This design was run with modified .lib files in place of the original ASAP7 PDK's. Gate delays, capacitances and power were changed (see the excerpt below), so these are not the results of the original ASAP7. The PDK's .lef, .gds and wire RC files are unchanged.

--- config.mk ---
export PLATFORM = asap7
export DESIGN_NAME = mux_nto1_stream_flat
export DESIGN_NICKNAME = d
export VERILOG_FILES = /design/src/rtl/mux_nto1_stream_if.sv /design/src/rtl/mux_nto1_stream.sv /design/src/flat_wrapper.sv
export SDC_FILE = /design/constraint.sdc
export NUM_CORES = 1
export LEC_CHECK = 0
export BUFFER_PORTS_ARGS = -buffer_cell BUFx4_ASAP7_75t_R
export CAP_MARGIN = 10
export CORE_UTILIZATION = 42
export CORNER = TC
export DETAILED_ROUTE_END_ITERATION = 10
export GPL_TIMING_DRIVEN = 0
export MAX_ROUTING_LAYER = M5
export PLACE_DENSITY = 0.79
export SLEW_MARGIN = 20
export SYNTH_ARGS = -nofsm -noshare
export SYNTH_HDL_FRONTEND = slang
export SYNTH_SLANG_ARGS = --single-unit
export TC_NLDM_LIB_FILES = /design/modified/asap7sc7p5t_AO_RVT_TT_nldm_211120.lib /design/modified/asap7sc7p5t_INVBUF_RVT_TT_nldm_220122.lib /design/modified/asap7sc7p5t_OA_RVT_TT_nldm_211120.lib /design/modified/asap7sc7p5t_SIMPLE_RVT_TT_nldm_211120.lib /design/modified/asap7sc7p5t_SEQ_RVT_TT_nldm_220123.lib
--- constraint.sdc ---
# times in ps, capacitances in fF
create_clock -name clk -period 220 [get_ports clk]
set_input_delay 22 -clock clk [delete_from_list [all_inputs] [get_ports clk]]
set_output_delay 22 -clock clk [all_outputs]
set_load 1 [all_outputs]
--- src/rtl/mux_nto1_stream_if.sv ---
// Stream mux bus: N input channels with valid/ready,
// one registered output channel with valid/ready and source tag.
interface mux_nto1_stream_if #(
    parameter int WIDTH = 32,
    parameter int N     = 4,
    parameter int SEL_W = 2
);
    logic [N*WIDTH-1:0] A;
    logic [N-1:0]       A_valid;
    logic [N-1:0]       A_ready;
    logic [SEL_W-1:0]   S;
    logic               mode;
    logic [WIDTH-1:0]   Z;
    logic               Z_valid;
    logic               Z_ready;
    logic [SEL_W-1:0]   Z_src;

    modport slave (
        input  A, A_valid, S, mode, Z_ready,
        output A_ready, Z, Z_valid, Z_src
    );

    modport master (
        output A, A_valid, S, mode, Z_ready,
        input  A_ready, Z, Z_valid, Z_src
    );
endinterface

--- src/rtl/mux_nto1_stream.sv ---
// N-to-1 stream mux into a single output register.
// Fixed select (mode 0) or round-robin over valid channels (mode 1).
module mux_nto1_stream #(
    parameter int WIDTH = 32,
    parameter int N     = 4,
    parameter int SEL_W = 2
) (
    input logic              clk,
    input logic              rst,
    mux_nto1_stream_if.slave bus
);
    localparam int M = 2 ** SEL_W;
    localparam logic [SEL_W:0] NN    = (SEL_W + 1)'(N);
    localparam logic [SEL_W:0] NLAST = (SEL_W + 1)'(N - 1);

    logic [WIDTH-1:0]          z_q;
    logic                      z_valid_q;
    logic [SEL_W-1:0]          z_src_q;
    logic [SEL_W-1:0]          ptr_q;
    logic [SEL_W-1:0]          ptr_d;

    logic [M-1:0]              valid_pad;
    logic [M-1:0]              ready_pad;
    logic [M-1:0][WIDTH-1:0]   data_pad;
    logic                      load_ok;
    logic                      gnt;
    logic [SEL_W-1:0]          gnt_idx;
    logic [SEL_W:0]            idx;

    // Pad channels out to 2^SEL_W so select-width indexing is always legal.
    always_comb begin
        valid_pad = '0;
        data_pad  = '0;
        for (int i = 0; i < N; i++) begin
            valid_pad[i] = bus.A_valid[i];
            data_pad[i]  = bus.A[i*WIDTH +: WIDTH];
        end
    end

    // Grant decision: fixed select or first valid channel from ptr.
    always_comb begin
        load_ok = !z_valid_q || bus.Z_ready;
        gnt     = 1'b0;
        gnt_idx = '0;
        idx     = '0;
        if (!bus.mode) begin
            if (({1'b0, bus.S} < NN) && valid_pad[bus.S]) begin
                gnt     = 1'b1;
                gnt_idx = bus.S;
            end
        end else begin
            for (int k = 0; k < N; k++) begin
                idx = {1'b0, ptr_q} + (SEL_W + 1)'(k);
                if (idx >= NN) begin
                    idx = idx - NN;
                end
                if (!gnt && valid_pad[idx[SEL_W-1:0]]) begin
                    gnt     = 1'b1;
                    gnt_idx = idx[SEL_W-1:0];
                end
            end
        end
        gnt       = gnt && load_ok;
        ready_pad = '0;
        if (gnt) begin
            ready_pad[gnt_idx] = 1'b1;
        end
        ptr_d = ({1'b0, gnt_idx} == NLAST) ? '0 : gnt_idx + SEL_W'(1);
    end

    assign bus.A_ready = ready_pad[N-1:0];
    assign bus.Z       = z_q;
    assign bus.Z_valid = z_valid_q;
    assign bus.Z_src   = z_src_q;

    // Output register: load on grant, drop valid on drain, else hold.
    always_ff @(posedge clk) begin
        if (rst) begin
            z_q       <= '0;
            z_valid_q <= 1'b0;
            z_src_q   <= '0;
            ptr_q     <= '0;
        end else if (gnt) begin
            z_q       <= data_pad[gnt_idx];
            z_src_q   <= gnt_idx;
            z_valid_q <= 1'b1;
            if (bus.mode) begin
                ptr_q <= ptr_d;
            end
        end else if (z_valid_q && bus.Z_ready) begin
            z_valid_q <= 1'b0;
        end
    end
endmodule
--- src/flat_wrapper.sv ---
// flat-port wrapper written by rule: the top's interface ports become plain ports
module mux_nto1_stream_flat 
#(
    parameter int WIDTH = 32,
    parameter int N     = 4,
    parameter int SEL_W = 2
)
  (clk, rst, bus_A, bus_A_valid, bus_S, bus_mode, bus_Z_ready, bus_A_ready, bus_Z, bus_Z_valid, bus_Z_src);
  mux_nto1_stream_if #(.WIDTH(WIDTH), .N(N), .SEL_W(SEL_W)) bus_i ();
  input logic clk;
  input logic rst;
  input wire logic [$bits(bus_i.A)-1:0] bus_A;
  input wire logic [$bits(bus_i.A_valid)-1:0] bus_A_valid;
  input wire logic [$bits(bus_i.S)-1:0] bus_S;
  input wire logic [$bits(bus_i.mode)-1:0] bus_mode;
  input wire logic [$bits(bus_i.Z_ready)-1:0] bus_Z_ready;
  output wire logic [$bits(bus_i.A_ready)-1:0] bus_A_ready;
  output wire logic [$bits(bus_i.Z)-1:0] bus_Z;
  output wire logic [$bits(bus_i.Z_valid)-1:0] bus_Z_valid;
  output wire logic [$bits(bus_i.Z_src)-1:0] bus_Z_src;
  assign bus_i.A = bus_A;
  assign bus_i.A_valid = bus_A_valid;
  assign bus_i.S = bus_S;
  assign bus_i.mode = bus_mode;
  assign bus_i.Z_ready = bus_Z_ready;
  assign bus_A_ready = bus_i.A_ready;
  assign bus_Z = bus_i.Z;
  assign bus_Z_valid = bus_i.Z_valid;
  assign bus_Z_src = bus_i.Z_src;
  mux_nto1_stream #(.WIDTH(WIDTH), .N(N), .SEL_W(SEL_W)) u_core (.clk(clk), .rst(rst), .bus(bus_i));
endmodule
--- asap7_excerpts/config.mk ---
# From asap7/config.mk (excerpt)
# A value set with ?= is a default, which the design's own settings replace.
export DONT_USE_CELLS          = *x1p*_ASAP7* *xp*_ASAP7*
export DONT_USE_CELLS          += SDF* ICG*
export PLACE_DENSITY ?= 0.60
export MIN_ROUTING_LAYER       ?= M2
export MIN_CLK_ROUTING_LAYER   ?= M4
export MAX_ROUTING_LAYER       ?= M7
--- asap7_excerpts/tech.lef ---
# From asap7/lef/asap7_tech_1x_201209.lef (excerpt)
LAYER M1
  TYPE ROUTING ;
  DIRECTION VERTICAL ;
  PITCH 0.036 ;
  WIDTH 0.018 ;
END M1
LAYER M2
  TYPE ROUTING ;
  DIRECTION HORIZONTAL ;
  WIDTH 0.018 ;
  PITCH 0.045 0.036 ;
END M2
LAYER M3
  TYPE ROUTING ;
  DIRECTION VERTICAL ;
  PITCH 0.036 ;
  WIDTH 0.018 ;
END M3
LAYER M4
  TYPE ROUTING ;
  DIRECTION HORIZONTAL ;
  PITCH 0.048 ;
  WIDTH 0.024 ;
END M4
LAYER M5
  TYPE ROUTING ;
  DIRECTION VERTICAL ;
  PITCH 0.048 ;
  WIDTH 0.024 ;
END M5
LAYER M6
  TYPE ROUTING ;
  DIRECTION HORIZONTAL ;
  PITCH 0.064 ;
  WIDTH 0.032 ;
END M6
LAYER M7
  TYPE ROUTING ;
  DIRECTION VERTICAL ;
  PITCH 0.064 ;
  WIDTH 0.032 ;
  TYPE ROUTING ;
  DIRECTION VERTICAL ;
END M7
# From asap7/lef/asap7sc7p5t_28_R_1x_220121a.lef (excerpt)
SITE asap7sc7p5t
  CLASS CORE ;
  SIZE 0.054 BY 0.270 ;
END asap7sc7p5t
--- asap7_excerpts/setRC.tcl ---
# From asap7/setRC.tcl (excerpt)
# kohm/um and fF/um, for estimates until the routed wires are extracted.
set_layer_rc -layer M2 -resistance 4.62311E-02 -capacitance 1.84542E-01
set_layer_rc -layer M3 -resistance 3.63251E-02 -capacitance 1.53955E-01
set_layer_rc -layer M4 -resistance 2.03083E-02 -capacitance 1.89434E-01
set_layer_rc -layer M5 -resistance 1.93005E-02 -capacitance 1.71593E-01
set_layer_rc -layer M6 -resistance 1.18619E-02 -capacitance 1.76146E-01
set_layer_rc -layer M7 -resistance 1.25311E-02 -capacitance 1.47030E-01
set_wire_rc -signal -resistance 3.23151E-02 -capacitance 1.73323E-01
set_wire_rc -clock -resistance 5.13971E-02 -capacitance 1.44549E-01
--- asap7_excerpts/modified/cells.lib ---
/* modified .lib: these are not the original PDK's values */
/* An excerpt, not the whole library; the values are the modified ones that the flow read. Cells:
   for some kinds of gate, the type with the most instances after synthesis of the first run. It
   also covers part of the worst setup path after synthesis of the first run. Delay tables are given
   for some arcs of that path, cut to the rows and columns near its slews and loads. Where several
   tables fit an arc's edges, the slowest sets its delay; tables that set no delay on this path are
   left out. The other tables are samples, cut to their first index points. All files have the units
   and conditions of the first. Everything else is left out. */
/* /design/modified/asap7sc7p5t_AO_RVT_TT_nldm_211120.lib (modified) */
library (asap7sc7p5t_AO_RVT_TT_nldm_211120) {
  delay_model : table_lookup;
  capacitive_load_unit (1,ff);
  leakage_power_unit : "1pW";
  time_unit : "1ps";
  voltage_unit : "1V";
  nom_voltage : 0.7;
  lu_table_template (delay_template_7x7_x1) {
    variable_1 : input_net_transition;
    variable_2 : total_output_net_capacitance;
  }
  power_lut_template (power_template_7x7_x1) {
    variable_1 : input_transition_time;
    variable_2 : total_output_net_capacitance;
  }
  cell (AO21x1_ASAP7_75t_R) {
    area : 0.08748;
    leakage_power () {
      value : 148.026;
    }
    pin (Y) {
      direction : output;
      function : "(A1 * A2) + (B)";
      timing () {
        related_pin : "A2";
        timing_sense : positive_unate;
        timing_type : combinational;
        cell_fall (delay_template_7x7_x1) {
          index_1 ("5, 10, 20");
          index_2 ("0.72, 1.44");
          values ( \
            "12.8515, 14.9027", \
            "13.8182, 15.8719", \
            "15.8702, 17.9183" \
          );
        }
      }
      internal_power () {
        related_pin : "B";
        when : "(!A1 * !A2)";
        rise_power (power_template_7x7_x1) {
          index_1 ("5, 10");
          index_2 ("0.72, 1.44, 2.88");
          values ( \
            "0.183951, 0.191329, 0.19737", \
            "0.17638, 0.183341, 0.189604" \
          );
        }
      }
    }
    pin (A1) {
      direction : input;
      capacitance : 0.478181;
    }
    pin (A2) {
      direction : input;
      capacitance : 0.490217;
    }
    pin (B) {
      direction : input;
      capacitance : 0.490834;
    }
  }
  cell (AO32x1_ASAP7_75t_R) {
    area : 0.11664;
    pin (Y) {
      direction : output;
      function : "(A1 * A2 * A3) + (B1 * B2)";
      timing () {
        related_pin : "A2";
        timing_sense : positive_unate;
        timing_type : combinational;
        when : "(A1 * A3 * B1 * !B2)";
        cell_fall (delay_template_7x7_x1) {
          index_1 ("5, 10");
          index_2 ("0.72, 1.44");
          values ( \
            "18.9789, 21.2971", \
            "19.9002, 22.2174" \
          );
        }
      }
    }
    pin (A1) {
      direction : input;
      capacitance : 0.432063;
    }
    pin (A2) {
      direction : input;
      capacitance : 0.35851;
    }
    pin (A3) {
      direction : input;
      capacitance : 0.400181;
    }
    pin (B1) {
      direction : input;
      capacitance : 0.381024;
    }
    pin (B2) {
      direction : input;
      capacitance : 0.344974;
    }
  }
}
/* /design/modified/asap7sc7p5t_INVBUF_RVT_TT_nldm_220122.lib (modified) */
library (asap7sc7p5t_INVBUF_RVT_TT_nldm_211120) {
  lu_table_template (delay_template_7x7_x1) {
    variable_1 : input_net_transition;
    variable_2 : total_output_net_capacitance;
  }
  cell (BUFx2_ASAP7_75t_R) {
    area : 0.0729;
    leakage_power () {
      value : 100.955;
    }
    pin (Y) {
      direction : output;
      function : "A";
    }
    pin (A) {
      direction : input;
      capacitance : 0.566336;
    }
  }
  cell (BUFx4f_ASAP7_75t_R) {
    area : 0.11664;
    pin (Y) {
      direction : output;
      function : "A";
      timing () {
        related_pin : "A";
        timing_sense : positive_unate;
        timing_type : combinational;
        cell_fall (delay_template_7x7_x1) {
          index_1 ("10, 20, 40");
          index_2 ("2.88, 5.76");
          values ( \
            "17.6251, 20.2922", \
            "20.8763, 23.6061", \
            "26.5249, 29.3777" \
          );
        }
      }
    }
    pin (A) {
      direction : input;
      capacitance : 1.06444;
    }
  }
  cell (BUFx6f_ASAP7_75t_R) {
    area : 0.1458;
    pin (Y) {
      direction : output;
      function : "A";
      timing () {
        related_pin : "A";
        timing_sense : positive_unate;
        timing_type : combinational;
        cell_fall (delay_template_7x7_x1) {
          index_1 ("5, 10, 20, 40");
          index_2 ("5.76, 11.52");
          values ( \
            "16.4749, 19.8963", \
            "18.1419, 21.5703", \
            "21.3658, 24.7945", \
            "26.9381, 30.4859" \
          );
        }
      }
    }
    pin (A) {
      direction : input;
      capacitance : 1.27504;
    }
  }
  cell (INVx1_ASAP7_75t_R) {
    area : 0.04374;
    leakage_power () {
      value : 71.1107;
    }
    pin (Y) {
      direction : output;
      function : "!A";
      timing () {
        related_pin : "A";
        timing_sense : negative_unate;
        timing_type : combinational;
        cell_rise (delay_template_7x7_x1) {
          index_1 ("5, 10");
          index_2 ("0.72, 1.44, 2.88");
          values ( \
            "6.00922, 8.56189, 13.5507", \
            "7.56844, 10.1058, 15.0622" \
          );
        }
      }
    }
    pin (A) {
      direction : input;
      capacitance : 0.805906;
    }
  }
}
/* /design/modified/asap7sc7p5t_OA_RVT_TT_nldm_211120.lib (modified) */
library (asap7sc7p5t_OA_RVT_TT_nldm_211120) {
  lu_table_template (delay_template_7x7_x1) {
    variable_1 : input_net_transition;
    variable_2 : total_output_net_capacitance;
  }
  power_lut_template (power_template_7x7_x1) {
    variable_1 : input_transition_time;
    variable_2 : total_output_net_capacitance;
  }
  cell (OA21x2_ASAP7_75t_R) {
    area : 0.10206;
    leakage_power () {
      value : 154.705;
    }
    pin (Y) {
      direction : output;
      function : "(A1 * B) + (A2 * B)";
      timing () {
        related_pin : "B";
        timing_sense : positive_unate;
        timing_type : combinational;
        when : "(A1 * !A2)";
        cell_fall (delay_template_7x7_x1) {
          index_1 ("5, 10, 20");
          index_2 ("1.44, 2.88, 5.76");
          values ( \
            "15.8944, 18.7028, 23.5474", \
            "17.5875, 20.3933, 25.2368", \
            "20.969, 23.7749, 28.6373" \
          );
        }
      }
      internal_power () {
        related_pin : "B";
        when : "(!A1 * A2)";
        rise_power (power_template_7x7_x1) {
          index_1 ("5, 10");
          index_2 ("1.44, 2.88, 5.76");
          values ( \
            "0.183646, 0.192521, 0.201525", \
            "0.179731, 0.188338, 0.197572" \
          );
        }
      }
    }
    pin (A1) {
      direction : input;
      capacitance : 0.549137;
    }
    pin (A2) {
      direction : input;
      capacitance : 0.579042;
    }
    pin (B) {
      direction : input;
      capacitance : 0.566927;
    }
  }
}
/* /design/modified/asap7sc7p5t_SIMPLE_RVT_TT_nldm_211120.lib (modified) */
library (asap7sc7p5t_SIMPLE_RVT_TT_nldm_211120) {
  lu_table_template (delay_template_7x7_x1) {
    variable_1 : input_net_transition;
    variable_2 : total_output_net_capacitance;
  }
  cell (AND2x2_ASAP7_75t_R) {
    area : 0.08748;
    leakage_power () {
      value : 127.318;
    }
    pin (Y) {
      direction : output;
      function : "(A * B)";
      timing () {
        related_pin : "A";
        timing_sense : positive_unate;
        timing_type : combinational;
        cell_rise (delay_template_7x7_x1) {
          index_1 ("5, 10");
          index_2 ("1.44, 2.88, 5.76");
          values ( \
            "16.6784, 19.7538, 25.0972", \
            "17.718, 20.7842, 26.1481" \
          );
        }
      }
    }
    pin (A) {
      direction : input;
      capacitance : 0.454326;
    }
    pin (B) {
      direction : input;
      capacitance : 0.494743;
    }
  }
  cell (NAND2x1_ASAP7_75t_R) {
    area : 0.08748;
    leakage_power () {
      value : 82.112;
    }
    pin (Y) {
      direction : output;
      function : "(!A) + (!B)";
      timing () {
        related_pin : "A";
        timing_sense : negative_unate;
        timing_type : combinational;
        cell_rise (delay_template_7x7_x1) {
          index_1 ("5, 10");
          index_2 ("0.72, 1.44");
          values ( \
            "5.39609, 6.93748", \
            "6.2881, 7.88008" \
          );
        }
      }
    }
    pin (A) {
      direction : input;
      capacitance : 1.23773;
    }
    pin (B) {
      direction : input;
      capacitance : 1.23791;
    }
  }
  cell (NOR2x1_ASAP7_75t_R) {
    area : 0.08748;
    leakage_power () {
      value : 66.4709;
    }
    pin (Y) {
      direction : output;
      function : "(!A * !B)";
      timing () {
        related_pin : "A";
        timing_sense : negative_unate;
        timing_type : combinational;
        cell_rise (delay_template_7x7_x1) {
          index_1 ("5, 10");
          index_2 ("0.72, 1.44, 2.88");
          values ( \
            "6.07748, 7.91469, 11.534", \
            "7.06208, 8.91379, 12.5519" \
          );
        }
      }
    }
    pin (A) {
      direction : input;
      capacitance : 1.05143;
    }
    pin (B) {
      direction : input;
      capacitance : 1.06804;
    }
  }
  cell (OR2x2_ASAP7_75t_R) {
    area : 0.08748;
    leakage_power () {
      value : 102.126;
    }
    pin (Y) {
      direction : output;
      function : "(A) + (B)";
      timing () {
        related_pin : "A";
        timing_sense : positive_unate;
        timing_type : combinational;
        cell_rise (delay_template_7x7_x1) {
          index_1 ("5, 10, 20");
          index_2 ("1.44, 2.88, 5.76");
          values ( \
            "9.34505, 11.049, 14.0973", \
            "10.2361, 11.9482, 14.9978", \
            "11.9369, 13.6268, 16.6752" \
          );
        }
      }
    }
    pin (A) {
      direction : input;
      capacitance : 0.471247;
    }
    pin (B) {
      direction : input;
      capacitance : 0.484311;
    }
  }
  cell (XNOR2x2_ASAP7_75t_R) {
    area : 0.16038;
    leakage_power () {
      value : 333.517;
    }
    pin (Y) {
      direction : output;
      function : "(A * B) + (!A * !B)";
      timing () {
        related_pin : "A";
        timing_sense : positive_unate;
        timing_type : combinational;
        when : "B";
        cell_rise (delay_template_7x7_x1) {
          index_1 ("5, 10, 20");
          index_2 ("1.44, 2.88");
          values ( \
            "10.9486, 12.7963", \
            "11.5259, 13.3734", \
            "12.6499, 14.4913" \
          );
        }
      }
    }
    pin (A) {
      direction : input;
      capacitance : 1.17691;
    }
    pin (B) {
      direction : input;
      capacitance : 1.13782;
    }
  }
}
/* /design/modified/asap7sc7p5t_SEQ_RVT_TT_nldm_220123.lib (modified) */
library (asap7sc7p5t_SEQ_RVT_TT_nldm_220123) {
  lu_table_template (delay_template_7x7) {
    variable_1 : input_net_transition;
    variable_2 : total_output_net_capacitance;
  }
  power_lut_template (passive_power_template_7x1) {
    variable_1 : input_transition_time;
  }
  cell (DFFHQNx1_ASAP7_75t_R) {
    area : 0.2916;
    leakage_power () {
      value : 204.466;
    }
    pin (QN) {
      direction : output;
      function : "IQN";
      timing () {
        related_pin : "CLK";
        timing_sense : non_unate;
        timing_type : rising_edge;
        cell_fall (delay_template_7x7) {
          index_1 ("5, 10, 20");
          index_2 ("1.44, 2.88, 5.76, 11.52");
          values ( \
            "30.3775, 35.3669, 42.8227, 55.2017", \
            "31.4199, 36.4099, 43.8659, 56.2418", \
            "33.3836, 38.3726, 45.8305, 58.2107" \
          );
        }
      }
    }
    pin (CLK) {
      direction : input;
      capacitance : 0.564936;
      internal_power () {
        when : "(!D * !QN)";
        fall_power (passive_power_template_7x1) {
          index_1 ("5, 10");
          values ( \
            "0.929616, 0.924056" \
          );
        }
      }
    }
    pin (D) {
      direction : input;
      capacitance : 0.664998;
    }
    ff (IQN,IQNN) {
      clocked_on : "CLK";
      next_state : "!D";
    }
  }
}
The following results are with the modified .lib, not the original.
Word-level counts from Yosys, hierarchy flattened
Cells that the tools add are included.
- bits in registers: 37
- bits of input ports: 138
- logic and storage cells: 78
- add/sub/neg operators: 8
- order comparisons: 11
- equality and inequality tests: 1
- multiplexer cells: 41
- reductions and logical operators: 13
- operators by type and width (kind ; count):
    $bmux W32 S2 ; 1
    $mux W32 ; 1
    $mux W2 ; 15
    $lt A2 B3 Y1 const B ; 6
    $mux W1 ; 17
    $bmux W1 S2 ; 5
    $ge A3 B3 Y1 const B ; 3
    $sub A2 B1 Y2 const B ; 4
    $add A2 B2 Y3 const B ; 2
    $logic_and A1 B1 Y1 ; 6
    $logic_not A1 Y1 ; 4
    $mux W4 ; 1
    $add A2 B1 Y3 const B ; 1
    $ge A2 B3 Y1 const B ; 1
    $add A2 B1 Y2 const B ; 1
    $demux W1 S2 ; 1
    $eq A2 B2 Y1 const B ; 1
    $ge A2 B1 Y1 const B ; 1
    $reduce_and A2 Y1 ; 1
    $reduce_bool A2 Y1 ; 1
    $logic_or A1 B1 Y1 ; 1

Logic depth before layout (Yosys ltp)
Gate-level depths: netlist of the first run.
- depth in word-level cells: 24
- gate-level depth with buffers: 10
- gate-level depth less buffers: 7

Worst setup path after synthesis of the first run
Ideal clock, no wire load.
- path kind: register to register
- from: reg u_core.ptr_q[0]
- to: reg u_core.z_q[10] (netlist: u_core.bus.Z[10])
- setup time: 3.1 ps
- arrival time: 217.4 ps
- path slack: -0.5 ps
- cell stages (with the launch flop): 10
- path buffers: 3
- clock period less this slack: 220.5 ps
- cell sequence: DFFHQNx1 OA31x2 AO221x1 OA21x2 BUFx6f BUFx4f AO21x1 AO21x1 AO32x1 BUFx2
- longest elaborated chain between the ends: 21
- ends and longest elaborated chain (what ; line ; source):
    from (decl) ; mux_nto1_stream.sv:19 ; logic [SEL_W-1:0] ptr_q;
    from (signal assigned) ; mux_nto1_stream.sv:88 ; ptr_q <= ptr_d;
    $ge A2 B3 Y1 or $sub A2 B1 Y2 (tied branches) ; mux_nto1_stream.sv:54, mux_nto1_stream.sv:55 ;
    $mux W2 ; mux_nto1_stream.sv:54 ; if (idx >= NN) begin
    $mux W2 ; mux_nto1_stream.sv:46 ; if (!bus.mode) begin
    $bmux W1 S2 ; mux_nto1_stream.sv:57 ; if (!gnt && valid_pad[idx[SEL_W-1:0]]) begin
    $mux W1 (implied by the code) ; mux_nto1_stream.sv:57 ;
    $mux W1 ; mux_nto1_stream.sv:57 ;
    $mux W1 ; mux_nto1_stream.sv:46 ;
    $logic_not A1 Y1 ; mux_nto1_stream.sv:57 ;
    [5 not listed] ; n/a ;
    $mux W1 ; mux_nto1_stream.sv:57 ;
    $mux W1 ; mux_nto1_stream.sv:46 ;
    $logic_not A1 Y1 ; mux_nto1_stream.sv:57 ;
    $logic_and A1 B1 Y1 ; mux_nto1_stream.sv:57 ;
    $mux W2 ; mux_nto1_stream.sv:57 ;
    $mux W2 ; mux_nto1_stream.sv:46 ;
    $bmux W32 S2 ; mux_nto1_stream.sv:84 ; z_q <= data_pad[gnt_idx];
    $mux W32 (implied by the code) ; mux_nto1_stream.sv:84 ;
    to (signal assigned) ; mux_nto1_stream.sv:84 ;
    to (decl) ; mux_nto1_stream.sv:16 ; logic [WIDTH-1:0] z_q;
Parallel ways exist; a longest one is shown, timed or not. The select of a mux whose other input is x is not followed.
A chain may end at the register's enable or synchronous reset.

Worst setup path after layout of the first run
- from: reg u_core.ptr_q[1]
- to: out bus_A_ready[2]
- longest elaborated chain between the ends: 24
- ends and longest elaborated chain (what ; line ; source):
    $ge A2 B3 Y1 or $sub A2 B1 Y2 (tied branches) ; mux_nto1_stream.sv:54, mux_nto1_stream.sv:55 ;
    $mux W2 ; mux_nto1_stream.sv:54 ;
    $mux W2 ; mux_nto1_stream.sv:46 ;
    $bmux W1 S2 ; mux_nto1_stream.sv:57 ;
    $mux W1 (implied by the code) ; mux_nto1_stream.sv:57 ;
    $mux W1 ; mux_nto1_stream.sv:57 ;
    $mux W1 ; mux_nto1_stream.sv:46 ;
    $logic_not A1 Y1 ; mux_nto1_stream.sv:57 ;
    [8 not listed] ; n/a ;
    $logic_and A1 B1 Y1 ; mux_nto1_stream.sv:57 ;
    $mux W2 ; mux_nto1_stream.sv:57 ;
    $mux W2 ; mux_nto1_stream.sv:46 ;
    $lt A2 B3 Y1 (implied by the code) or $ge A2 B1 Y1 (tied branches) ; mux_nto1_stream.sv:66 ; ready_pad[gnt_idx] = 1'b1;
    $logic_and A1 B1 Y1 (implied by the code) ; mux_nto1_stream.sv:66 ;
    $mux W1 (implied by the code) ; mux_nto1_stream.sv:66 ;
    $demux W1 S2 ; mux_nto1_stream.sv:66 ;
    $mux W4 (*) ; mux_nto1_stream.sv:65 ; if (gnt) begin
    to (decl) ; flat_wrapper.sv:17 ; output wire logic [$bits(bus_i.A_ready)-1:0] bus_A_ready;
Every way passes the cells marked *; elsewhere a longest branch is shown, timed or not. The select of a mux whose other input is x is not followed.

Cells and area after synthesis of the first run, for the excerpt's cell types
- cells by type (cell ; count ; total area (µm²)):
    AO21x1 ; 72 ; 6.299
    INVx1 ; 43 ; 1.881
    DFFHQNx1 ; 37 ; 10.789
    OA21x2 ; 35 ; 3.572
    AND2x2 ; 35 ; 3.062
    BUFx2 ; 24 ; 1.750
    NOR2x1 ; 21 ; 1.837
    AO32x1 ; 18 ; 2.100
    NAND2x1 ; 6 ; 0.525
    BUFx6f ; 5 ; 0.729
    XNOR2x2 ; 1 ; 0.160
    BUFx4f ; 1 ; 0.117
    OR2x2 ; 1 ; 0.087
    types not in the excerpt (15) ; 50 ; 6.648
    all cells ; 349 ; 39.556

Slew, load and delay along the worst setup path after synthesis of the first run
Ideal clock, no wire load.
- path kind: register to register
- clock arrival at the launching flip-flop: 0.0 ps
- arcs (cell ; pins ; transitions ; input transition (ps) ; load capacitance (fF) ; cell delay (ps) ; arrival at the output (ps)):
    DFFHQNx1 ; CLK to QN ; rise to fall ; 0.0 ; 4.34 ; 38.1 ; 38.1
    OA31x2 ; B1 to Y ; fall to fall ; 26.5 ; 0.41 ; 29.5 ; 67.6
    AO221x1 ; B2 to Y ; fall to fall ; 9.4 ; 2.95 ; 26.1 ; 93.7
    OA21x2 ; B to Y ; fall to fall ; 18.2 ; 2.14 ; 21.7 ; 115.4
    BUFx6f ; A to Y ; fall to fall ; 13.2 ; 7.83 ; 20.4 ; 135.8
    BUFx4f ; A to Y ; fall to fall ; 12.4 ; 4.90 ; 20.3 ; 156.1
    AO21x1 ; A2 to Y ; fall to fall ; 11.7 ; 0.49 ; 13.5 ; 169.6
    AO21x1 ; B to Y ; fall to fall ; 5.8 ; 0.36 ; 13.2 ; 182.8
    AO32x1 ; A2 to Y ; fall to fall ; 5.2 ; 0.57 ; 18.5 ; 201.4
    BUFx2 ; A to Y ; fall to fall ; 7.4 ; 0.66 ; 16.0 ; 217.4
- arrival time: 217.4 ps
- required time: 216.9 ps
- path slack: -0.5 ps

The following results are with the modified .lib, not the original.
==> impl_metrics.yaml, run 1 <==
timing:
  rsz0062_at_grt: "yes"
  fmax_mhz: 3750
  hold_viol_final: 0
  layout_min_cycle_time_ps: 267
  fin_hold_ws_ps: 7.42
  period_share_pct: 121
  maxSlewHeadroom_pct: 82.9
  finalMaxSlewViolations: 0
  setup_ws_ps: -46.7
  tightest_slew_ps: 54.8
  setup_viol: 37
  clock-skew-final_ps: 4.69
logic_synthesis:
  syn_inst: 349
  ys_seq_area_share_pct: 27.3
  ys_types: 28
  async_flop_share_pct: 0
  synth_common_cells: "AO21x1, INVx1, DFFHQNx1, AND2x2, OA21x2"
  synth_seq_cells: 37
  yosysTopAreaCell: "DFFHQNx1"
  yosys.area.top_type_share_pct: 27.3
  yosys_warnings: 1
  synth_area_leaders: "DFFHQNx1, AO21x1, OA21x2, AND2x2, AO222x2"
  syn_area_sq_um: 39.6
  synth_flop_cell: "DFFHQNx1"
  synth_most_common_cell: "AO21x1"
  synth_fp_nets: 487
  synth_area_per_cell_sq_um: 0.113
die:
  initial_core_util_pct: 43.3
  core_sq_um: 91.3
  fp.dieH_microns: 11.7
  pin_count: 177
  die_x_microns: 11.7
  dieArea_sq_um: 137
  rows: 35
power:
  vdd_drop_max_mv: 5.47
  power_leakage_uw: 0.0594
  powerDensity_nw_per_um2: 15000
clocking:
  cts_sinks: 37
  hold_buffers: 0
  cts_buffer_depth: 2
  cts_tree: "done"
  clk_pin_slew_ps: 36
  cts_buffers: 5
  cts_max_level: 2
  root_buffer: "BUFx2"
  clk_latency_ps: 50
layout:
  final_nets: 694
  fill_cells: 496
  antenna_cells: 0
  fin_area_sq_um: 65.3
  drive_gt1_share_pct: 62.7
  ff_latch_area_sq_um: 10.8
  area_delta_synth_final_pct: 65.0
  multi_input_area_sq_um: 23.9
critical_path:
  cp-endpoint: "bus_A_ready[2]"
  cp_top_family: "compound AO/OA/AOI/OAI gates"
  crit_path_frequent_cell: "BUFx6f"
  crit_type: "reg -> out"
  crit_buf_inv: 3
  cp_cell_sequence: "AND2x4, AOI22x1, AO221x2, OA21x2, BUFx3, AND3x4, BUFx6f, BUFx6f"
  critPathCaptureType: "output pin"
  crit_path_start_kind: "flip-flop"
  arrival_ps: 245
  r2r_start: "u_core.ptr_q[0]"
  crit_fanout: 6
  crit_slowest_cell: "DFFHQNx2"
  required_ps: 198
  timing.reg2reg.setup_slack_ps: -42
  worstReg2RegEnd: "u_core.bus.Z[19]"
  r2r_cells: 11
  path_depth: 8
  max_stage_delay_ps: 48
  cp-startpoint: "u_core.ptr_q[1]"
detailed_routing:
  wl_per_cell_microns: 2.06
  ant_nets: 0
  wirelength_microns: 1290
  drt_iter0_markers: 54
  drc_errors: 0
  wl_m4_microns: 128
  m3_length_microns: 557
  dr.pass1.iters: 3
  drt-m2-wl_microns: 485
  viasPerCell: 6.58
  vias: 4126
global_routing:
  grt_overflow: 0
  grt_max_degree: 12
  grt_pass1_wl_microns: 1930
  grt_pass1_vias: 3996
  track_usage_pct: 14.3
hold_path:
  min_path_type: "in -> reg"
status:
  outcome: "finished with violations"
  violations: "negative setup slack"
placement:
  placed_area_sq_um: 59.5
  port-buffer-count: 175
  place_congestion: 0.594
  place_hpwl_microns: 1020
flow_run:
  maxCapViolCount: 0
layout by cell type, fill, tap and decap left out, drive strengths merged, types with 3 or more instances in the layout:
master | Yosys | routed
AO222 | 14 | 14
AND3 | 4 | 4
AO32 | 18 | 18
BUF | 41 | 248
DFFHQN | 37 | 37
OA211 | 7 | 7
OA21 | 35 | 35
NOR2 | 21 | 21
NAND2 | 6 | 6
AND4 | 3 | 3
AND2 | 35 | 35
AO21 | 73 | 73
INV | 43 | 44
state kept, by name, summed over array words and instances (netlist names):
signal,count
u_core.ptr_q,2
u_core.bus.Z_valid,1
u_core.bus.Z_src,2
u_core.bus.Z,32
per-layer routing:
layer  track usage, %  share of wire (%)
M3               20.1                 43
M5               5.81                9.1
M6                  -                  0
M4               3.35                9.9
M2               24.8                 38
M7                  -                  0
cells by family after synthesis:
group | share of synthesized area [%]
xor+xnor | 0.405
simple gates | 15.9
buf+inv | 13.7
flops | 27.3
compound gates | 42.6
power by group:
| group | total (uW) | internal (uW) | switching [uW] |
|---|---|---|---|
| logic | 465 | 323 | 142 |
| registers | 396 | 381 | 15.0 |
| clock network | 118 | 40.1 | 77.5 |
| total | 978 | 743 | 234 |
final cells by class:
type	count	share of cell area, %
timing repair buffer	200	32.9
inverter	43	2.88
clock inverter	1	0.112
clock buffer	7	0.849
buffer	41	6.99
tap	70	3.13
sequential	37	16.6
multi-input combinational	228	36.6
through the flow:
stage               setup TNS, ps  std cells  utilization [%]  power, uW  setup WS (ps)
floorplan                       0        349                -        674         0.0293
global placement            -1135        594             65.1        806          -36.6
detailed placement          -1197        594             65.1        809          -39.4
CTS                         -1353        616             68.4        942          -51.9
global route                -1520        627             71.4       1000          -54.0
finish                      -1325        627             71.4        978          -46.7
how the worst min path moves through the flow:
stage / slack [ps] / endpoint / cells past startpoint / start
floorplan: 34 / u_core.bus.Z_src[1] / 1 / u_core.bus.Z_src[1]
global placement: 35 / u_core.bus.Z_src[1] / 1 / u_core.bus.Z_src[1]
detailed placement: 35 / u_core.bus.Z_src[1] / 1 / u_core.bus.Z_src[1]
CTS: 6 / u_core.bus.Z_valid / 3 / bus_Z_ready
global route: 5 / u_core.bus.Z_valid / 3 / bus_Z_ready
finish: 7 / u_core.bus.Z_valid / 3 / bus_Z_ready
what timing repair did:
action | in CTS | in global routing
cloned | 1 | 3
endpoints found under the setup margin | 37 | 37
pin swaps | 7 | 5
setup buffers | 13 | 9
resized for setup | 31 | 37
worst min-delay path, delay by kind of cell:
family	cells	cell delay, ps
buf+inv	1	18
simple gates	1	8
compound gates	1	22
(Power assumes the default switching activity.)
==> run 2, diff against run 1 <==
--- a/config.mk
+++ b/config.mk
@@ -7,12 +7,14 @@
 export LEC_CHECK = 0
 export BUFFER_PORTS_ARGS = -buffer_cell BUFx4_ASAP7_75t_R
 export CAP_MARGIN = 10
-export CORE_UTILIZATION = 42
+export CELL_PAD_IN_SITES_DETAIL_PLACEMENT = 0
+export CELL_PAD_IN_SITES_GLOBAL_PLACEMENT = 2
+export CORE_UTILIZATION = 23
 export CORNER = TC
 export DETAILED_ROUTE_END_ITERATION = 10
 export GPL_TIMING_DRIVEN = 0
 export MAX_ROUTING_LAYER = M5
-export PLACE_DENSITY = 0.79
+export PLACE_DENSITY_LB_ADDON = 0.3
 export SLEW_MARGIN = 20
 export SYNTH_ARGS = -nofsm -noshare
 export SYNTH_HDL_FRONTEND = slang
The following results are with the modified .lib, not the original.
==> run 2 against run 1 <==
The flow still finishes with violations (negative setup slack); global-route usage decreased by 4.3 points; via count decreased by 2.3%; cell area increased by 0.31%; clock power increased by 22%; die area increased by 67%; first-iteration DRC count increased by 65%.
==> impl_metrics.yaml, run 2 (synthesized netlist as in run 1, its figures left out) <==
status:
  outcome: "finished with violations"
  violations: "negative setup slack"
critical_path:
  critPathCaptureType: "output pin"
  crit_slowest_cell: "DFFHQNx1"
  cp_cell_sequence: "AND2x2, AOI22x1, AO221x2, OA21x2, BUFx6f, BUFx12f, AND3x1, BUFx4f"
  max_stage_delay_ps: 44
  required_ps: 198
  r2r_start: "u_core.ptr_q[1]"
  arrival_ps: 248
  crit_path_start_kind: "flip-flop"
  cp-startpoint: "u_core.ptr_q[1]"
  crit_type: "reg -> out"
  crit_fanout: 6
power:
  internal_power_uw: 759
  vdd_drop_max_mv: 2.82
  p_sw_share_pct: 24.0
  power_leakage_uw: 0.0584
  p_sw_uw: 240
  power.share.sequential_pct: 39.7
  clkPwrFrac_pct: 14.4
  powerDensity_nw_per_um2: 15300
  power_frac_comb_pct: 45.9
layout:
  largest_reg_flops: 32
  drive_gt1_share_pct: 62.5
  layout_commonest_cell: "BUFx4"
  multi_input_area_sq_um: 23.5
  final_nets: 692
  mostFrequentLayoutCells: "BUFx4, AO21x1, INVx1"
  fin_area_sq_um: 65.5
  fill_cells: 935
  ff_latch_area_sq_um: 10.8
  area_delta_synth_final_pct: 65.5
  antenna_cells: 0
timing:
  finalMaxSlewViolations: 0
  layout_min_cycle_time_ps: 270
  period_share_pct: 123
  hold_viol_final: 0
  maxSlewHeadroom_pct: 81.9
  clock-skew-final_ps: 3.57
  tightest_slew_ps: 58.0
  fmax_mhz: 3710
  setup_viol: 37
  setup_ws_ps: -49.8
  rsz0062_at_grt: "yes"
die:
  initial_core_util_pct: 23.4
  core_sq_um: 169
  rows: 48
  die_x_microns: 15.1
  pin_count: 177
  fp.dieH_microns: 15.1
  dieArea_sq_um: 228
detailed_routing:
  drc_errors: 0
  dr.pass1.iters: 4
  vias: 4030
  wirelength_microns: 1480
  ant_nets: 0
  drt_iter0_markers: 89
  viasPerCell: 6.19
  wl_per_cell_microns: 2.27
global_routing:
  grt_overflow: 0
  grt_max_degree: 12
  track_usage_pct: 9.97
  grt_pass1_wl_microns: 2160
  grt_pass1_vias: 4011
clocking:
  clk_latency_ps: 54
  cts_tree: "done"
  clk_pin_slew_ps: 25
  root_buffer: "BUFx4"
  hold_buffers: 0
  cts_buffers: 5
  cts_buffer_depth: 2
  cts_sinks: 37
  cts_max_level: 2
flow_run:
  maxCapViolCount: 0
placement:
  place_congestion: 0.595
  pre_cts_ws_ps: -44.9
  port-buffer-count: 175
  placed_area_sq_um: 60.2
  place_hpwl_microns: 1140
hold_path:
  min_path_type: "in -> reg"
  min-delay-start: "bus_Z_ready"
[run 2: cell types whose count changed in the layout (fill, tap and decap cells not counted), moves of 4 or more]
cell	delta
AND2x2	+6
AND2x4	-6
BUFx3	-11
BUFx4	+5
BUFx4f	+4
BUFx6f	+5
[run 2: power groups by stage]
stage | logic [uW] | clock network, uW | registers (uW)
floorplan | 265 | 0 | 409
global placement | 403 | 0 | 410
detailed placement | 404 | 0 | 410
CTS | 431 | 148 | 396
global route | 477 | 154 | 398
finish | 458 | 144 | 397
[run 2: final cells by class]
cell class / count / area share, %
inverter: 43 / 2.87
sequential: 37 / 16.5
tap: 96 / 4.28
multi-input combinational: 228 / 35.9
buffer: 41 / 7.02
clock buffer: 7 / 1.14
clock inverter: 1 / 0.0891
timing repair buffer: 198 / 32.2
[run 2: what timing repair did]
action                     4_1_cts  5_1_grt
setup endpoints to repair       37       37
pin swaps                       11        5
cloned                           2        5
setup buffers                   12        7
gates resized for setup         33       34
[run 2: final timing paths]
kind | slack [ps] | end | depth (start not counted)
min | 6 | u_core.bus.Z_valid | 3
max | -50 | bus_A_ready[0] | 8
max reg2reg | -49 | u_core.bus.Z[2] | 12
min reg2reg | 37 | u_core.bus.Z_src[1] | 1
[run 2: critical path: cells and delay by family, from the launching register on]
family	cells	cell delay, ps
AO/OA/AOI/OAI	3	57
buffers and inverters	3	47
flip-flops	1	44
AND/OR/NAND/NOR	2	44
[run 2: metal layers]
metal | part of all wire, % | GRT usage, % | wire (microns)
M4 | 6.7 | 2.55 | 99
M7 | 0 | - | 0
M3 | 41 | 13.2 | 608
M2 | 43 | 17.6 | 633
M5 | 9.3 | 4.65 | 138
M6 | 0 | - | 0
[run 2: stage by stage]
step	std cells	util (%)	setup TNS [ps]	total power [uW]	hold slack, ps
final	651	38.7	-1268	999	6.32
after global routing	651	38.7	-1582	1030	3.82
after CTS	642	37.4	-1156	976	4.29
after detailed placement	620	35.6	-1406	814	37.1
after global placement	620	35.6	-1332	813	36.0
after floorplan	349	-	0	674	34.3
==> run 3, diff against run 2 <==
--- a/config.mk
+++ b/config.mk
@@ -9,10 +9,12 @@
 export CAP_MARGIN = 10
 export CELL_PAD_IN_SITES_DETAIL_PLACEMENT = 0
 export CELL_PAD_IN_SITES_GLOBAL_PLACEMENT = 2
+export CORE_MARGIN = 0.75
 export CORE_UTILIZATION = 23
 export CORNER = TC
 export DETAILED_ROUTE_END_ITERATION = 10
 export GPL_TIMING_DRIVEN = 0
+export HOLD_SLACK_MARGIN = 8.0
 export MAX_ROUTING_LAYER = M5
 export PLACE_DENSITY_LB_ADDON = 0.3
 export SLEW_MARGIN = 20
The following results are with the modified .lib, not the original.
==> run 3 against run 2 <==
Non-clock buffer count shrank 2; first-iteration DRC count is 36% lower; fmax down 0.39%; total power shrank 1.2%; sequential cell count is the same; combinational power down 2%; global-route usage rose by 0.36 points; clock skew down 0.54 ps; the run still ends with negative setup slack unresolved.
==> impl_metrics.yaml, run 3 (synthesized netlist as in run 1, its figures left out) <==
status:
  outcome: "finished with violations"
  violations: "negative setup slack"
global_routing:
  grt_overflow: 0
  grt_pass1_vias: 4037
  grt_max_degree: 12
  grt_pass1_wl_microns: 2080
  track_usage_pct: 10.3
critical_path:
  arrival_ps: 249
  crit_path_start_kind: "flip-flop"
  crit_slowest_cell: "DFFHQNx1"
  required_ps: 198
  max_stage_delay_ps: 44
  critPathCaptureType: "output pin"
  cp_cell_sequence: "AND2x2, AOI22x1, AO221x1, OA21x2, BUFx6f, BUFx12f, AND3x1, BUFx4f"
  crit_type: "reg -> out"
  crit_fanout: 6
placement:
  port-buffer-count: 175
  place_hpwl_microns: 1090
  dpl.cell_count: 620
  place_congestion: 0.588
hold_path:
  min_path_type: "in -> reg"
clocking:
  cts_buffers: 5
  cts_buffer_depth: 2
  clk_latency_ps: 54
  cts_sinks: 37
  cts_max_level: 2
  cts_tree: "done"
  root_buffer: "BUFx4"
  clk_pin_slew_ps: 24
detailed_routing:
  wl_m4_microns: 109
  vias: 4040
  ant_nets: 0
  drt_iter0_markers: 57
  wl_per_cell_microns: 2.14
  drt-m2-wl_microns: 590
  dr.pass1.iters: 4
  viasPerCell: 6.22
  m3_length_microns: 572
  wirelength_microns: 1390
  drc_errors: 0
layout:
  mostFrequentLayoutCells: "BUFx4, AO21x1, INVx1"
  fill_cells: 910
  fin_cells: 649
  final_nets: 690
  layout_commonest_cell: "BUFx4"
  largest_reg_flops: 32
  drive_gt1_share_pct: 62.0
  area_delta_synth_final_pct: 64.1
  antenna_cells: 0
power:
  vdd_drop_max_mv: 3.53
  power_leakage_uw: 0.0577
  report.power.total_uw: 987
  powerDensity_nw_per_um2: 15200
timing:
  hold_viol_final: 0
  finalMaxSlewViolations: 0
  clock-skew-final_ps: 3.04
  fin_hold_ws_ps: 11.8
  layout_min_cycle_time_ps: 271
  setup_ws_ps: -50.9
  maxSlewHeadroom_pct: 81.5
  rsz0062_at_grt: "yes"
  period_share_pct: 123
  fmax_mhz: 3690
  tightest_slew_ps: 59.3
  setup_viol: 37
flow_run:
  maxCapViolCount: 0
die:
  core_sq_um: 169
  rows: 48
  pin_count: 177
  die_x_microns: 14.6
  fp.dieH_microns: 14.6
  initial_core_util_pct: 23.4
  dieArea_sq_um: 214
run 3: cell count changes in the layout (fill, tap and decap cells not counted), sizes merged:
| cell | previous run | this run |
|---|---|---|
| BUF | 246 | 244 |
run 3: worst paths after layout:
check,start,to,slack (ps),depth (start not counted)
max reg2reg,u_core.ptr_q[1],u_core.bus.Z[2],-43,11
max,u_core.ptr_q[1],bus_A_ready[0],-51,8
min,bus_A[67],u_core.bus.Z[3],12,3
min reg2reg,u_core.bus.Z_src[1],u_core.bus.Z_src[1],36,1
run 3: metrics by stage:
| stage | TNS [ps] | worst slack, ps | utilization, % | cell area [sq um] |
|---|---|---|---|---|
| global placement | -1349 | -43.7 | 35.6 | 60.2 |
| CTS | -1324 | -52.9 | 38.2 | 64.7 |
| finish | -1295 | -50.9 | 38.3 | 64.9 |
| floorplan | 0 | 0.0293 | - | 39.6 |
| detailed placement | -1341 | -42.0 | 35.6 | 60.2 |
| global route | -1580 | -60.9 | 38.3 | 64.9 |
run 3: power by group:
| group | switching, uW | internal, uW |
|---|---|---|
| logic | 139 | 308 |
| registers | 14.8 | 381 |
| clock network | 82.5 | 61.1 |
run 3: area by class of cell:
type | count | area, sq um | share of cell area (%)
multi-input cells | 228 | 23.5 | 36.2
clock inverters | 1 | 0.0583 | 0.0899
inverters | 43 | 1.88 | 2.90
flip-flops and latches | 37 | 10.8 | 16.6
well taps | 96 | 2.80 | 4.31
clock buffers | 7 | 0.744 | 1.15
plain buffers | 41 | 4.43 | 6.83
repair buffers | 196 | 20.7 | 31.9
run 3: what timing repair did:
action | 4_1_cts | 5_1_grt
cloned | 3 | 0
setup buffers | 13 | 7
setup endpoints to repair | 37 | 37
gates resized for setup | 43 | 8
hold buffers | 1 | 0
pin swaps | 7 | 3
hold endpoints to repair | 1 | 0
run 3: critical path, delay by kind of cell (launching register included):
kind,cells,cell delay (ps)
flip-flops,1,44
AND/OR/NAND/NOR,2,44
buffers and inverters,3,47
AO/OA/AOI/OAI,3,58
run 3: per-layer routing:
metal,part of all wire (%),vias up,global-route usage [%]
M1,-,1627,-
M2,42,2056,18.1
M3,41,255,14.0
M4,7.8,102,2.67
M5,8.6,0,4.37
M6,0,0,-
M7,0,-,-
